## config.mk

```make
export PLATFORM = asap7
export DESIGN_NAME = game_state
export DESIGN_NICKNAME = d
export VERILOG_FILES = /design/src/rtl/game_state.sv
export SDC_FILE = /design/constraint.sdc
export NUM_CORES = 1
export LEC_CHECK = 0
export BUFFER_PORTS_ARGS = -buffer_cell BUFx4_ASAP7_75t_R
export CAP_MARGIN = 25
export CORE_AREA = 1 1 6.1 6.3
export CORNER = BC
export CTS_BUF_LIST = BUFx2_ASAP7_75t_R BUFx4_ASAP7_75t_R BUFx8_ASAP7_75t_R
export DETAILED_ROUTE_END_ITERATION = 6
export DIE_AREA = 0 0 7.1 7.3
export PLACE_DENSITY = 0.68
export REMOVE_ABC_BUFFERS = 1
export SYNTH_ARGS = -nofsm -noshare
export SYNTH_HDL_FRONTEND = slang
export SYNTH_SLANG_ARGS = --single-unit
export TNS_END_PERCENT = 1
```

## constraint.sdc

```tcl
# times in ps, capacitances in fF
create_clock -name clk -period 470 [get_ports clk]
set_clock_uncertainty 20 [all_clocks]
set_input_delay 47 -clock clk [delete_from_list [all_inputs] [get_ports clk]]
set_output_delay 47 -clock clk [all_outputs]
set_load 3 [all_outputs]
```

## src/rtl/game_state.sv

```systemverilog
// rtl/game_state.sv - up/down counter game with win/lose score tallies and sticky game-over
// Optional GAME_SCORE_PORTS_EN exposes the win_score/los_score registers as outputs.
module game_state #(
    parameter int COUNTER_SIZE = 4,
    parameter int SCORE_SIZE   = 4
) (
    input  logic                    clk,
    input  logic                    reset,
    input  logic [1:0]              control,
    input  logic [COUNTER_SIZE-1:0] i_value,
    input  logic                    INIT,
    output logic [1:0]              who,
    output logic                    los,
    output logic                    win,
    output logic                    gameover
`ifdef GAME_SCORE_PORTS_EN
    ,
    output logic [SCORE_SIZE-1:0]   win_score,
    output logic [SCORE_SIZE-1:0]   los_score
`endif
);

    localparam logic [COUNTER_SIZE-1:0] COUNT_FULL = {COUNTER_SIZE{1'b1}};
    localparam logic [SCORE_SIZE-1:0]   SCORE_FULL = {SCORE_SIZE{1'b1}};

    logic [COUNTER_SIZE-1:0] count;
`ifndef GAME_SCORE_PORTS_EN
    logic [SCORE_SIZE-1:0]   win_score;
    logic [SCORE_SIZE-1:0]   los_score;
`endif

    // Events are suppressed while loading or once the game has ended.
    assign win = (count == COUNT_FULL) & ~gameover & ~INIT;
    assign los = (count == '0) & ~gameover & ~INIT;

    always_ff @(posedge clk) begin
        if (!reset) begin
            count     <= '0;
            win_score <= '0;
            los_score <= '0;
            gameover  <= 1'b0;
            who       <= 2'b00;
        end else if (!gameover) begin
            if (INIT) begin
                count <= i_value;
            end else begin
                case (control)
                    2'b00:   count <= count + COUNTER_SIZE'(1);
                    2'b01:   count <= count - COUNTER_SIZE'(1);
                    2'b10:   count <= count + COUNTER_SIZE'(2);
                    default: count <= count - COUNTER_SIZE'(2);
                endcase
            end
            if (win) begin
                win_score <= win_score + SCORE_SIZE'(1);
                if ((win_score + SCORE_SIZE'(1)) == SCORE_FULL) begin
                    gameover <= 1'b1;
                    who      <= 2'b10;
                end
            end
            if (los) begin
                los_score <= los_score + SCORE_SIZE'(1);
                if ((los_score + SCORE_SIZE'(1)) == SCORE_FULL) begin
                    gameover <= 1'b1;
                    who      <= 2'b01;
                end
            end
        end
    end

endmodule

```

## asap7_excerpts/config.mk

```make
# From asap7/config.mk (excerpt)
# A value set with ?= is a default, which the design's own settings replace.
export DONT_USE_CELLS          = *x1p*_ASAP7* *xp*_ASAP7*
export DONT_USE_CELLS          += SDF* ICG*
export IO_PLACER_H             ?= M4
export IO_PLACER_V             ?= M5
export MIN_ROUTING_LAYER       ?= M2
export MIN_CLK_ROUTING_LAYER   ?= M4
export MAX_ROUTING_LAYER       ?= M7
```

## asap7_excerpts/tech.lef

```lef
# From asap7/lef/asap7_tech_1x_201209.lef (excerpt)
LAYER M1
  TYPE ROUTING ;
  DIRECTION VERTICAL ;
  PITCH 0.036 ;
  WIDTH 0.018 ;
END M1
LAYER M2
  TYPE ROUTING ;
  DIRECTION HORIZONTAL ;
  WIDTH 0.018 ;
  PITCH 0.045 0.036 ;
END M2
LAYER M3
  TYPE ROUTING ;
  DIRECTION VERTICAL ;
  PITCH 0.036 ;
  WIDTH 0.018 ;
END M3
LAYER M4
  TYPE ROUTING ;
  DIRECTION HORIZONTAL ;
  PITCH 0.048 ;
  WIDTH 0.024 ;
END M4
LAYER M5
  TYPE ROUTING ;
  DIRECTION VERTICAL ;
  PITCH 0.048 ;
  WIDTH 0.024 ;
END M5
LAYER M6
  TYPE ROUTING ;
  DIRECTION HORIZONTAL ;
  PITCH 0.064 ;
  WIDTH 0.032 ;
END M6
LAYER M7
  TYPE ROUTING ;
  DIRECTION VERTICAL ;
  PITCH 0.064 ;
  WIDTH 0.032 ;
  TYPE ROUTING ;
  DIRECTION VERTICAL ;
END M7
# From asap7/lef/asap7sc7p5t_28_R_1x_220121a.lef (excerpt)
SITE asap7sc7p5t
  CLASS CORE ;
  SIZE 0.054 BY 0.270 ;
END asap7sc7p5t
```

## asap7_excerpts/setRC.tcl

```tcl
# From asap7/setRC.tcl (excerpt)
# kohm/um and fF/um, for estimates until the routed wires are extracted.
set_layer_rc -layer M2 -resistance 4.62311E-02 -capacitance 1.84542E-01
set_layer_rc -layer M3 -resistance 3.63251E-02 -capacitance 1.53955E-01
set_layer_rc -layer M4 -resistance 2.03083E-02 -capacitance 1.89434E-01
set_layer_rc -layer M5 -resistance 1.93005E-02 -capacitance 1.71593E-01
set_layer_rc -layer M6 -resistance 1.18619E-02 -capacitance 1.76146E-01
set_layer_rc -layer M7 -resistance 1.25311E-02 -capacitance 1.47030E-01
set_wire_rc -signal -resistance 3.23151E-02 -capacitance 1.73323E-01
set_wire_rc -clock -resistance 5.13971E-02 -capacitance 1.44549E-01
```

## asap7_excerpts/cells.lib

```liberty
/* Parts of the Liberty data used for synthesis and timing (excerpt, values as in the source). It
   holds, for a selection of cell families, the type with the most total area after synthesis of the
   first run. Some cells of the worst setup path after synthesis of the first run are included.
   Delay tables are given for some arcs of that path. The other tables are samples, cut to their
   first index points. Units and nominal conditions, the same in each file, are given once. Other
   cells, attributes and tables are omitted. */
/* asap7/lib/NLDM/asap7sc7p5t_SIMPLE_RVT_FF_nldm_211120.lib.gz */
library (asap7sc7p5t_SIMPLE_RVT_FF_nldm_250407) {
  delay_model : table_lookup;
  capacitive_load_unit (1,ff);
  leakage_power_unit : "1pW";
  time_unit : "1ps";
  voltage_unit : "1V";
  nom_temperature : 0;
  nom_voltage : 0.77;
  operating_conditions (FF_0.77_0) {
    process : 1;
    temperature : 0;
    voltage : 0.77;
  }
  lu_table_template (delay_template_7x7) {
    variable_1 : input_net_transition;
    variable_2 : total_output_net_capacitance;
  }
  cell (AND2x2_ASAP7_75t_R) {
    area : 0.08748;
    cell_leakage_power : 91.3895;
    leakage_power () {
      value : 91.3895;
    }
    pin (Y) {
      direction : output;
      function : "(A * B)";
      max_capacitance : 92.16;
      timing () {
        related_pin : "A";
        timing_sense : positive_unate;
        timing_type : combinational;
        cell_fall (delay_template_7x7) {
          index_1 ("5, 10, 20, 40, 80, 160, 320");
          index_2 ("1.44, 2.88, 5.76, 11.52, 23.04, 46.08, 92.16");
          values ( \
            "14.7889, 17.0451, 20.8803, 27.86, 41.3652, 68.1907, 121.715", \
            "16.4898, 18.7461, 22.5859, 29.5735, 43.0813, 69.8785, 123.438", \
            "19.8157, 22.0731, 25.917, 32.9184, 46.4411, 73.2667, 126.787", \
            "25.0816, 27.4386, 31.3662, 38.4146, 51.9648, 78.7589, 132.277", \
            "32.54, 35.0937, 39.1746, 46.3279, 59.9448, 86.7175, 140.217", \
            "43.3031, 46.1448, 50.5439, 57.8752, 71.442, 98.2539, 151.8", \
            "59.4116, 62.6412, 67.507, 75.2738, 89.032, 115.719, 169.205" \
          );
        }
      }
    }
    pin (A) {
      direction : input;
      capacitance : 0.565527;
    }
    pin (B) {
      direction : input;
      capacitance : 0.577011;
    }
  }
  cell (NAND2x1_ASAP7_75t_R) {
    area : 0.08748;
    cell_leakage_power : 73.0228;
    leakage_power () {
      value : 73.0228;
    }
    pin (Y) {
      direction : output;
      function : "(!A) + (!B)";
      max_capacitance : 46.08;
    }
    pin (A) {
      direction : input;
      capacitance : 1.07898;
    }
    pin (B) {
      direction : input;
      capacitance : 1.08055;
    }
  }
  cell (OR3x1_ASAP7_75t_R) {
    area : 0.08748;
    pin (Y) {
      direction : output;
      function : "(A) + (B) + (C)";
      max_capacitance : 46.08;
      timing () {
        related_pin : "C";
        timing_sense : positive_unate;
        timing_type : combinational;
        cell_fall (delay_template_7x7) {
          index_1 ("5, 10, 20, 40, 80, 160, 320");
          index_2 ("0.72, 1.44, 2.88, 5.76, 11.52, 23.04, 46.08");
          values ( \
            "19.7481, 22.3152, 26.5745, 33.9556, 47.627, 74.3527, 127.546", \
            "20.6325, 23.1986, 27.4568, 34.8433, 48.5186, 75.2448, 128.466", \
            "22.3352, 24.8895, 29.1497, 36.5426, 50.231, 76.9363, 130.167", \
            "24.8863, 27.5249, 31.9081, 39.4055, 53.1461, 79.8719, 133.097", \
            "28.8688, 31.6153, 36.1276, 43.787, 57.6517, 84.5071, 137.781", \
            "35.5537, 38.5003, 43.2339, 51.0964, 65.1403, 92.0723, 145.468", \
            "46.9844, 50.262, 55.4162, 63.687, 78.1133, 105.19, 158.615" \
          );
        }
      }
    }
    pin (A) {
      direction : input;
      capacitance : 0.653695;
    }
    pin (B) {
      direction : input;
      capacitance : 0.613187;
    }
    pin (C) {
      direction : input;
      capacitance : 0.646268;
    }
  }
  cell (XNOR2x2_ASAP7_75t_R) {
    area : 0.16038;
    cell_leakage_power : 154.365;
    leakage_power () {
      value : 154.365;
    }
    pin (Y) {
      direction : output;
      function : "(A * B) + (!A * !B)";
      max_capacitance : 92.16;
    }
    pin (A) {
      direction : input;
      capacitance : 1.08224;
    }
    pin (B) {
      direction : input;
      capacitance : 1.01434;
    }
  }
}
/* asap7/lib/NLDM/asap7sc7p5t_SEQ_RVT_FF_nldm_220123.lib */
library (asap7sc7p5t_SEQ_RVT_FF_nldm_220123) {
  power_lut_template (passive_power_template_7x1) {
    variable_1 : input_transition_time;
  }
  cell (DFFHQNx1_ASAP7_75t_R) {
    area : 0.2916;
    leakage_power () {
      value : 150.698;
    }
    pin (QN) {
      direction : output;
      function : "IQN";
      max_capacitance : 46.08;
    }
    pin (CLK) {
      direction : input;
      capacitance : 0.52201;
      internal_power () {
        when : "(!D * !QN)";
        fall_power (passive_power_template_7x1) {
          index_1 ("5, 10, 20");
          values ( \
            "0.729938, 0.724046, 0.718802" \
          );
        }
      }
    }
    pin (D) {
      direction : input;
      capacitance : 0.62135;
    }
    ff (IQN,IQNN) {
      clocked_on : "CLK";
      next_state : "!D";
    }
  }
}
```

# Use of the excerpt's cells after synthesis of the first run
synth_cells_by_type:
  columns: ["lib_cell", "n", "total_area_um2"]
  rows:
  - ["DFFHQNx1", 15, 4.374]
  - ["XNOR2x2", 5, 0.802]
  - ["AND2x2", 9, 0.787]
  - ["NAND2x1", 9, 0.787]
  - ["OR3x1", 5, 0.437]
  - ["types not in the excerpt (21)", 55, 5.249]
  - ["all cells", 98, 12.437]

# Worst setup path after synthesis of the first run, arc by arc
# No wires, ideal clock.
synth_path_start:
  path_kind: "input -> register"
  port_arrival_ps: 47.0
synth_arcs:
  columns: ["lib_cell", "arc", "edge_in_out", "input_transition_ps", "output_load_fF", "cell_delay_ps"]
  rows:
  - ["BUFx2", "A -> Y", "rise -> rise", 0.0, 5.66, 17.6]
  - ["INVx1", "A -> Y", "rise -> fall", 19.6, 2.77, 13.9]
  - ["AND2x2", "A -> Y", "fall -> fall", 17.7, 1.65, 19.4]
  - ["FAx1", "CI -> SN", "fall -> rise", 7.9, 1.08, 30.5]
  - ["NAND2x1", "B -> Y", "rise -> fall", 32.6, 0.44, 7.3]
  - ["OA211x2", "C -> Y", "fall -> fall", 9.9, 0.65, 27.0]
  - ["OR3x1", "C -> Y", "fall -> fall", 9.2, 0.44, 19.5]
  - ["OA211x2", "C -> Y", "fall -> fall", 7.3, 0.62, 26.2]
synth_capture:
  t_arrival_ps: 208.4
  t_required_ps: 439.9
  slack_ps: 231.5

==> flow_metrics.py, run 1 <==
metrics = {
    "route": {
        "drt_iter0_drc": 30,
        "drt-total-wl_um": 191,
        "wl_per_cell_um": 1.27,
        "num_vias": 848,
        "via_per_inst": 5.65,
        "ant_nets": 0,
        "drc_errors": 0,
        "drt-pass1-iter-count": 2,
    },
    "worst_setup_path": {
        "r2r-end": "count[1]",
        "rr_worst_depth": 6,
        "startpoint": "gameover",
        "r2r-start": "count[1]",
        "critPathKind": "reg2out",
        "endpoint": "los",
        "arrival_ps": 176,
        "critPathMaxStageDelay_ps": 63,
        "worst_ep_required_time_ps": 403,
        "cpMaxStageDelayCell": "DFFHQNx1",
        "critical_path.startpoint_type": "register",
        "cp_max_fo": 9,
        "path_cells": "AND2x2, AND5x1, BUFx4",
        "critPathCaptureType": "output port",
        "r2r_slack_ps": 253,
    },
    "sta": {
        "finalHoldViolations": 0,
        "whs_ps": 18.0,
        "slew_viol_final": 0,
        "fin_ws_ps": 227,
        "fmax_mhz": 4110,
        "fin_crit_sh_pct": 51.8,
        "finalCriticalPeriod_ps": 243,
        "finalSetupTns_ps": 0,
        "setup_violations": 0,
        "rsz0062_at_grt": "false",
        "slew_headroom_pct": 81.4,
        "worstMarginPinSlew_ps": 59.5,
    },
    "synth": {
        "ys_seq_area_share_pct": 35.2,
        "synth_comb_area_leader": "simple AND/OR/NAND/NOR gates",
        "synthSimpleGateAreaFrac_pct": 30.0,
        "synth_area_um2": 12.4,
        "synth_cells": 98,
        "synth_cell_type_count": 26,
        "synthAdderAreaFrac_pct": 3.28,
        "synth_xor_area_share_pct": 10.3,
        "synth_area_per_cell_um2": 0.127,
        "ys_seq_elements": 15,
        "synth_compound_area_share_pct": 14.7,
        "synth_warnings": 1,
    },
    "global_route": {
        "grt_pass1_vias": 840,
        "grt_pass1_wl_um": 330,
        "grt_max_degree": 18,
        "grt_overflow": 0,
        "globalRouteTotalUtil_pct": 4.89,
    },
    "finish": {
        "diodes": 0,
        "synthToLayoutAreaGrowth_pct": 19.9,
        "postLayoutCoreUtil_pct": 57.9,
        "mostFrequentLayoutCell": "DFFHQNx1",
        "nNetsFinal": 124,
        "mostFrequentLayoutCells": "DFFHQNx1 (15), BUFx4 (13), INVx1 (12)",
        "final_design_area_no_fill_um2": 14.9,
        "drive_gt1_share_pct": 38.4,
        "fin_cells": 150,
    },
    "clock_network": {
        "cts_buffers": 3,
        "cts_resized": 0,
        "cts_tree": "done",
        "root_buffer": "BUFx2",
        "hold_buffers": 0,
        "path_clk_slew_ps": 21,
        "cts_buffer_depth": 2,
        "cts_htree_levels": 1,
        "clk_latency_ps": 32,
        "clock-sinks": 15,
        "postCtsSetupRepairBufs": 0,
    },
    "power_and_ir_drop": {
        "total_power_mw": 0.103,
        "vdd_drop_max_v": 0.00249,
        "power.leakage_nw": 9.18,
        "power_density_nw_per_um2": 6890,
    },
    "placed_design": {
        "dp_cells": 146,
        "place.port_buffers": 13,
        "dpl_cell_area_um2": 14.6,
        "hpwl_um": 147,
        "dp_slack_ps": 226,
        "place_congestion": 0.460,
    },
    "floorplanning": {
        "initial_core_util_pct": 48.3,
        "dieWidth_um": 7.10,
        "die_h_um": 7.30,
        "row_count": 19,
        "ios": 14,
        "die_area_um2": 51.8,
        "core_area_um2": 25.8,
    },
    "min_path": {
        "min_path_type": "in2reg",
    },
    "run": {
        "cap_violations": 0,
    },
    "outcome": {
        "run_status": "completed",
    },
}
[area by class of cell]
type | count | area (µm²)
clock buffers | 3 | 0.219
clock inverters | 1 | 0.0583
well taps | 38 | 1.11
repair buffers | 13 | 1.33
fillers | 141 | 10.8
multi-input cells | 67 | 7.25
inverters | 13 | 0.583
flip-flops and latches | 15 | 4.37
[how the worst min path moves through the flow]
stage,depth (start not counted),from,slack (ps),to
after floorplan,1,who[1],19,who[1]
after global placement,1,who[1],20,who[1]
after detailed placement,1,who[1],20,who[1]
after CTS,2,reset,19,win_score[2]
after global routing,2,reset,18,win_score[2]
final,2,reset,18,win_score[2]
[worst max-delay path: cells and delay by family (launching register included)]
| family | cells | cell delay [ps] |
|---|---|---|
| flops | 1 | 63 |
| simple gates | 2 | 56 |
| buf+inv | 1 | 24 |
[cell usage after synthesis]
library cell	n	share of area [%]
AND2x2	9	6.3
AND3x1	7	4.9
AND4x1	2	1.6
AND5x1	1	0.94
AO21x1	4	2.8
AO221x1	1	1.2
AO22x1	2	2.1
AOI211x1	1	1.4
AOI21x1	1	0.94
BUFx2	2	1.2
BUFx3	1	0.70
DFFHQNx1	15	35
FAx1	2	3.3
INVx1	12	4.2
INVx2	1	0.47
NAND2x1	9	6.3
NOR2x1	2	1.4
OA211x2	3	2.8
OA21x2	3	2.5
OAI21x1	1	0.94
OR2x2	2	1.4
OR3x1	5	3.5
OR4x1	2	1.6
OR5x1	2	1.9
XNOR2x2	5	6.4
XOR2x2	3	3.9
[power breakdown]
group	internal [mW]	total, mW	switching, mW
combinational	0.0144	0.0236	0.00923
sequential	0.0505	0.0534	0.00291
clock	0.00936	0.0258	0.0164
total	0.0742	0.103	0.0286
[metal layers]
layer	global-route usage [%]	wire length, µm
M2	10.9	84
M3	9.70	90
M4	2.11	13
M5	1.02	3
M6	0	0
M7	0	0
[sequential cells by signal, summed over array words and instances (netlist names)]
register   cells
win_score      4
count          4
gameover       1
los_score      4
who            2
[logic make-up (layout without fill, tap and decap cells)]
group,Yosys count,after routing
AOI/OAI and AO/OA,16,16
xor gates and xnor gates,8,8
adders and majority gates,2,2
buffers and inverters,16,30
DFF,15,15
and+or+nand+nor,41,41
(Power assumes the default switching activity.)
==> run 2, diff against run 1 <==
--- a/config.mk
+++ b/config.mk
@@ -5,14 +5,15 @@
 export SDC_FILE = /design/constraint.sdc
 export NUM_CORES = 1
 export LEC_CHECK = 0
+export ABC_AREA = 1
 export BUFFER_PORTS_ARGS = -buffer_cell BUFx4_ASAP7_75t_R
 export CAP_MARGIN = 25
-export CORE_AREA = 1 1 6.1 6.3
+export CORE_AREA = 1 1 6.6 6.8
 export CORNER = BC
 export CTS_BUF_LIST = BUFx2_ASAP7_75t_R BUFx4_ASAP7_75t_R BUFx8_ASAP7_75t_R
 export DETAILED_ROUTE_END_ITERATION = 6
-export DIE_AREA = 0 0 7.1 7.3
-export PLACE_DENSITY = 0.68
+export DIE_AREA = 0 0 7.6 7.8
+export PLACE_DENSITY = 0.67
 export REMOVE_ABC_BUFFERS = 1
 export SYNTH_ARGS = -nofsm -noshare
 export SYNTH_HDL_FRONTEND = slang
==> constraint.sdc (replaced) <==
# times in ps, capacitances in fF
create_clock -name clk -period 230 [get_ports clk]
set_clock_uncertainty 20 [all_clocks]
set_input_delay 23 -clock clk [delete_from_list [all_inputs] [get_ports clk]]
set_output_delay 23 -clock clk [all_outputs]
set_load 3 [all_outputs]
==> flow_metrics.py, run 2 <==
metrics = {
    "route": {
        "num_vias": 980,
        "wl_per_cell_um": 1.26,
        "drt-total-wl_um": 224,
        "drc_errors": 0,
        "drt_iter0_drc": 18,
        "ant_nets": 0,
        "via_per_inst": 5.51,
        "drt-pass1-iter-count": 2,
    },
    "clock_network": {
        "clock-sinks": 15,
        "root_buffer": "BUFx2",
        "cts_buffers": 3,
        "cts_tree": "done",
        "path_clk_slew_ps": 23,
        "cts_buffer_depth": 2,
        "clk_latency_ps": 33,
        "postCtsSetupRepairBufs": 0,
        "cts_htree_levels": 1,
    },
    "finish": {
        "diodes": 0,
        "fin_cells": 178,
        "multi_input_area_um2": 9.03,
        "mostFrequentLayoutCells": "INVx1 (21), AOI21x1 (13), BUFx4 (13)",
        "register_area_um2": 4.43,
        "mostFrequentLayoutCell": "INVx1",
        "fill_cells": 192,
        "nNetsFinal": 148,
        "top_regs": "count (4), los_score (4), win_score (4)",
        "synthToLayoutAreaGrowth_pct": 17.3,
        "drive_gt1_share_pct": 35.3,
    },
    "synth": {
        "synth_area_per_cell_um2": 0.122,
        "yosysTopAreaCell": "DFFHQNx1",
        "synthSimpleGateAreaFrac_pct": 24.5,
        "synth_compound_area_share_pct": 27.6,
        "yosysMostFrequentCell": "INVx1",
        "ys.flop_type": "DFFHQNx1",
        "synth_cells": 123,
        "synth_comb_area_leader": "compound AO/OA/AOI/OAI gates",
        "synth_cell_type_count": 28,
        "ys_seq_elements": 15,
        "synth_warnings": 1,
        "ys_seq_area_share_pct": 29.2,
        "yosys-top-cells-area": "DFFHQNx1 (29%), AOI21x1 (10%), INVx1 (6.1%)",
        "synth_area_um2": 15.0,
        "synthArstFlopShare_pct": 0,
        "synth_xor_area_share_pct": 4.28,
        "synth_top_area_share_pct": 29.2,
        "synthAdderAreaFrac_pct": 2.72,
        "synthTopCellsByCount": "INVx1 (21), DFFHQNx1 (15), AOI21x1 (13)",
    },
    "worst_setup_path": {
        "cpMaxStageDelayCell": "DFFHQNx2",
        "crit_family": "flip-flops",
        "arrival_ps": 181,
        "r2r_slack_ps": 26,
        "critPathMaxStageDelay_ps": 57,
        "rr_worst_depth": 6,
        "critPathKind": "reg2out",
        "path_cells": "INVx6, OR4x2, INVx4, BUFx4",
        "critical_path.startpoint_type": "register",
        "r2r-start": "count[1]",
        "critPathCaptureType": "output port",
        "critPathBufInv": 3,
        "worst_ep_required_time_ps": 187,
        "cp_max_fo": 7,
        "startpoint": "gameover",
        "r2r-end": "count[2]",
    },
    "sta": {
        "fin_crit_sh_pct": 97.4,
        "finalCriticalPeriod_ps": 224,
        "rsz0062_at_grt": "false",
        "worstMarginPinSlew_ps": 76.8,
        "setup_violations": 0,
        "slew_viol_final": 0,
        "whs_ps": 0.0927,
        "finalSetupTns_ps": 0,
        "slew_headroom_pct": 76.0,
        "finalHoldViolations": 0,
        "fmax_mhz": 4460,
    },
    "power_and_ir_drop": {
        "vdd_drop_max_v": 0.00576,
        "power.leakage_nw": 10.6,
        "total_power_mw": 0.222,
        "power_density_nw_per_um2": 12600,
    },
    "placed_design": {
        "place.port_buffers": 13,
        "hpwl_um": 190,
        "place_congestion": 0.465,
        "dp_cells": 173,
    },
    "floorplanning": {
        "initial_core_util_pct": 47.6,
        "dieWidth_um": 7.60,
        "core_area_um2": 31.5,
        "ios": 14,
        "die_h_um": 7.80,
        "row_count": 21,
        "die_area_um2": 59.3,
    },
    "global_route": {
        "grt_pass1_wl_um": 396,
        "grt_pass1_vias": 999,
        "grt_max_degree": 11,
        "globalRouteTotalUtil_pct": 4.98,
        "grt_overflow": 0,
    },
    "min_path": {
        "holdPathEnd": "win_score[2]",
        "whs_path_depth": 4,
        "min_path_type": "in2reg",
        "min_from": "reset",
    },
    "run": {
        "cap_violations": 0,
    },
    "outcome": {
        "run_status": "completed",
    },
}
[run 2: where the power goes]
group | switching (mW) | internal (mW) | total, mW
clock network | 0.0363 | 0.0205 | 0.0568
registers | 0.00615 | 0.102 | 0.109
logic | 0.0308 | 0.0262 | 0.0570
total | 0.0732 | 0.149 | 0.222
[run 2: per-layer routing]
metal	routed length, µm	track usage [%]	vias to the layer above
M1	-	-	418
M2	89	11.0	513
M3	114	10.8	39
M4	13	1.38	10
M5	6	0.947	0
M6	0	0	0
M7	0	0	-
[run 2: layout make-up]
class | count | share of cell area (%)
Inverter | 23 | 6.38
Clock inverter | 1 | 0.497
Tap cell | 42 | 6.96
Clock buffer | 3 | 1.24
Timing Repair Buffer | 15 | 8.45
Multi-Input combinational cell | 79 | 51.3
Sequential cell | 15 | 25.2
[run 2: what timing repair did]
action,4_1_cts,5_1_grt
pin swaps,0,1
endpoints found under the setup margin,1,2
hold buffers,1,0
endpoints found under the hold margin,5,0
gates resized for setup,2,5
[run 2: worst max-delay path by stage]
stage	end	slack, ps	cells past startpoint
CTS	los	0.4	4
floorplan	count[2]	21	6
global route	los	1	4
finish	los	6	4
global placement	count[2]	28	8
detailed placement	count[2]	24	8
[run 2: through the flow]
step                cell area (µm²)  utilization, %  setup slack [ps]
global placement               17.0            53.9              27.9
CTS                            17.4            55.2             0.403
finish                         17.6            55.8              5.94
floorplan                      14.4               -              20.9
detailed placement             17.0            53.9              24.3
global route                   17.6            55.8              1.02
[run 2: cell families (layout without fill, tap and decap cells)]
family / Yosys count / in the layout
AO/OA/AOI/OAI: 39 / 39
AND/OR/NAND/NOR: 34 / 34
buffers and inverters: 29 / 42
flip-flops: 15 / 15
XOR/XNOR: 4 / 4
adder cells (fa/ha/maj): 2 / 2
[run 2: tightest hold or removal path, delay by kind of cell]
| family | cells | cell delay, ps |
|---|---|---|
| AOI/OAI and AO/OA | 1 | 7 |
| buffers and inverters | 2 | 31 |
| and+or+nand+nor | 1 | 6 |
==> run 3, diff against run 2 <==
==> constraint.sdc (replaced) <==
# times in ps, capacitances in fF
create_clock -name clk -period 230 [get_ports clk]
set_clock_uncertainty 20 [all_clocks]
set_input_delay 46 -clock clk [delete_from_list [all_inputs] [get_ports clk]]
set_output_delay 46 -clock clk [all_outputs]
set_load 3 [all_outputs]
==> flow_metrics.py, run 3 (synthesis gave the netlist of run 2 again) <==
metrics = {
    "worst_setup_path": {
        "cpMaxStageDelayCell": "DFFHQNx2",
        "worst_ep_required_time_ps": 164,
        "arrival_ps": 159,
        "critPathKind": "reg2out",
        "critical_path.startpoint_type": "register",
        "path_cells": "INVx6, NOR2x2, AND3x2, BUFx4",
        "critPathMaxStageDelay_ps": 51,
        "critPathCaptureType": "output port",
        "cp_max_fo": 7,
    },
    "global_route": {
        "grt_pass1_wl_um": 420,
        "grt_pass1_vias": 1099,
        "globalRouteTotalUtil_pct": 5.35,
        "grt_overflow": 0,
        "grt_max_degree": 10,
    },
    "finish": {
        "nNetsFinal": 153,
        "diodes": 0,
        "fill_cells": 180,
        "synthToLayoutAreaGrowth_pct": 20.1,
        "mostFrequentLayoutCells": "INVx1 (21), AOI21x1 (13), BUFx4 (12)",
        "fin_cells": 183,
        "top_regs": "count (4), los_score (4), win_score (4)",
        "final_design_area_no_fill_um2": 18.0,
        "drive_gt1_share_pct": 36.9,
        "mostFrequentLayoutCell": "INVx1",
    },
    "route": {
        "via_per_inst": 5.62,
        "wl_per_cell_um": 1.29,
        "num_vias": 1029,
        "drt-pass1-iter-count": 2,
        "drt-total-wl_um": 236,
        "drc_errors": 0,
        "ant_nets": 0,
        "drt_iter0_drc": 10,
    },
    "sta": {
        "slew_headroom_pct": 76.1,
        "slew_viol_final": 0,
        "setup_violations": 0,
        "fin_crit_sh_pct": 97.8,
        "worstMarginPinSlew_ps": 76.5,
        "finalSetupTns_ps": 0,
        "finalHoldViolations": 0,
        "fmax_mhz": 4450,
        "rsz0062_at_grt": "false",
        "finalCriticalPeriod_ps": 225,
    },
    "floorplanning": {
        "die_area_um2": 59.3,
        "initial_core_util_pct": 47.6,
        "dieWidth_um": 7.60,
        "ios": 14,
        "core_area_um2": 31.5,
        "die_h_um": 7.80,
        "row_count": 21,
    },
    "placed_design": {
        "place_congestion": 0.460,
        "dp_cells": 176,
        "dpl_cell_area_um2": 17.3,
        "place.port_buffers": 13,
        "hpwl_um": 195,
    },
    "clock_network": {
        "cts_htree_levels": 1,
        "cts_buffers": 3,
        "cts_buffer_depth": 2,
        "cts_tree": "done",
        "clock-sinks": 15,
        "path_clk_slew_ps": 22,
        "clk_latency_ps": 33,
        "root_buffer": "BUFx2",
    },
    "power_and_ir_drop": {
        "total_power_mw": 0.223,
        "vdd_drop_max_v": 0.00562,
        "power.leakage_nw": 11.1,
        "power_density_nw_per_um2": 12400,
    },
    "outcome": {
        "run_status": "completed",
    },
    "min_path": {
        "min_path_type": "in2reg",
    },
    "run": {
        "cap_violations": 0,
    },
}
run 3: cell types whose count changed in the layout (fill, tap and decap cells not counted), sizes merged:
cell,previous run,this run
BUF,18,23
run 3: area by class of cell:
| cell class | count | area [µm²] | area share, % |
|---|---|---|---|
| Clock buffer | 3 | 0.219 | 1.21 |
| Clock inverter | 1 | 0.0583 | 0.324 |
| Inverter | 23 | 1.12 | 6.23 |
| Multi-Input combinational cell | 79 | 9.01 | 50.0 |
| Sequential cell | 15 | 4.43 | 24.6 |
| Tap cell | 42 | 1.22 | 6.80 |
| Timing Repair Buffer | 20 | 1.95 | 10.8 |
run 3: repair_timing:
action | in CTS | in global routing
gates resized for setup | 6 | 1
pin swaps | 2 | 0
hold buffers | 0 | 0
setup buffers | 3 | 0
endpoints found under the setup margin | 2 | 1
run 3: worst paths after layout:
kind                 start      endpoint  slack (ps)  depth (start not counted)
setup / recovery  gameover           win           5                          4
hold / removal       reset  win_score[2]          12                          3
setup reg to reg  count[1]      count[2]          15                          7
hold reg to reg     who[0]        who[0]          27                          2
run 3: per-stage QoR:
stage,hold slack [ps],util (%),setup slack (ps)
2_1_floorplan,24.4,-,20.9
3_3_place_gp,25.8,54.7,11.8
3_5_place_dp,26.5,54.7,9.60
4_1_cts,12.1,57.1,0.258
5_1_grt,11.5,57.1,0.151
6_report,11.6,57.1,5.11
run 3: critical path, delay by kind of cell, from the launching register on:
family	cells	cell delay (ps)
buf+inv	2	33
flops	1	51
simple gates	2	40
run 3: metal layers:
layer  track usage, %  routed length (µm)  vias to the layer above
M1                  -                   -                      428
M2               10.1                  84                      548
M3               12.6                 132                       38
M4               1.45                  11                       15
M5               1.68                   7                        0
M6                  0                   0                        0
M7                  0                   0                        -
run 3: power breakdown:
group          internal [mW]  leakage, nW  total [mW]  switching, mW
Sequential             0.102         2.61       0.109        0.00663
Clock                 0.0191        0.163      0.0536         0.0345
Combinational         0.0288         8.33      0.0601         0.0313
Total                  0.150         11.1       0.223         0.0724
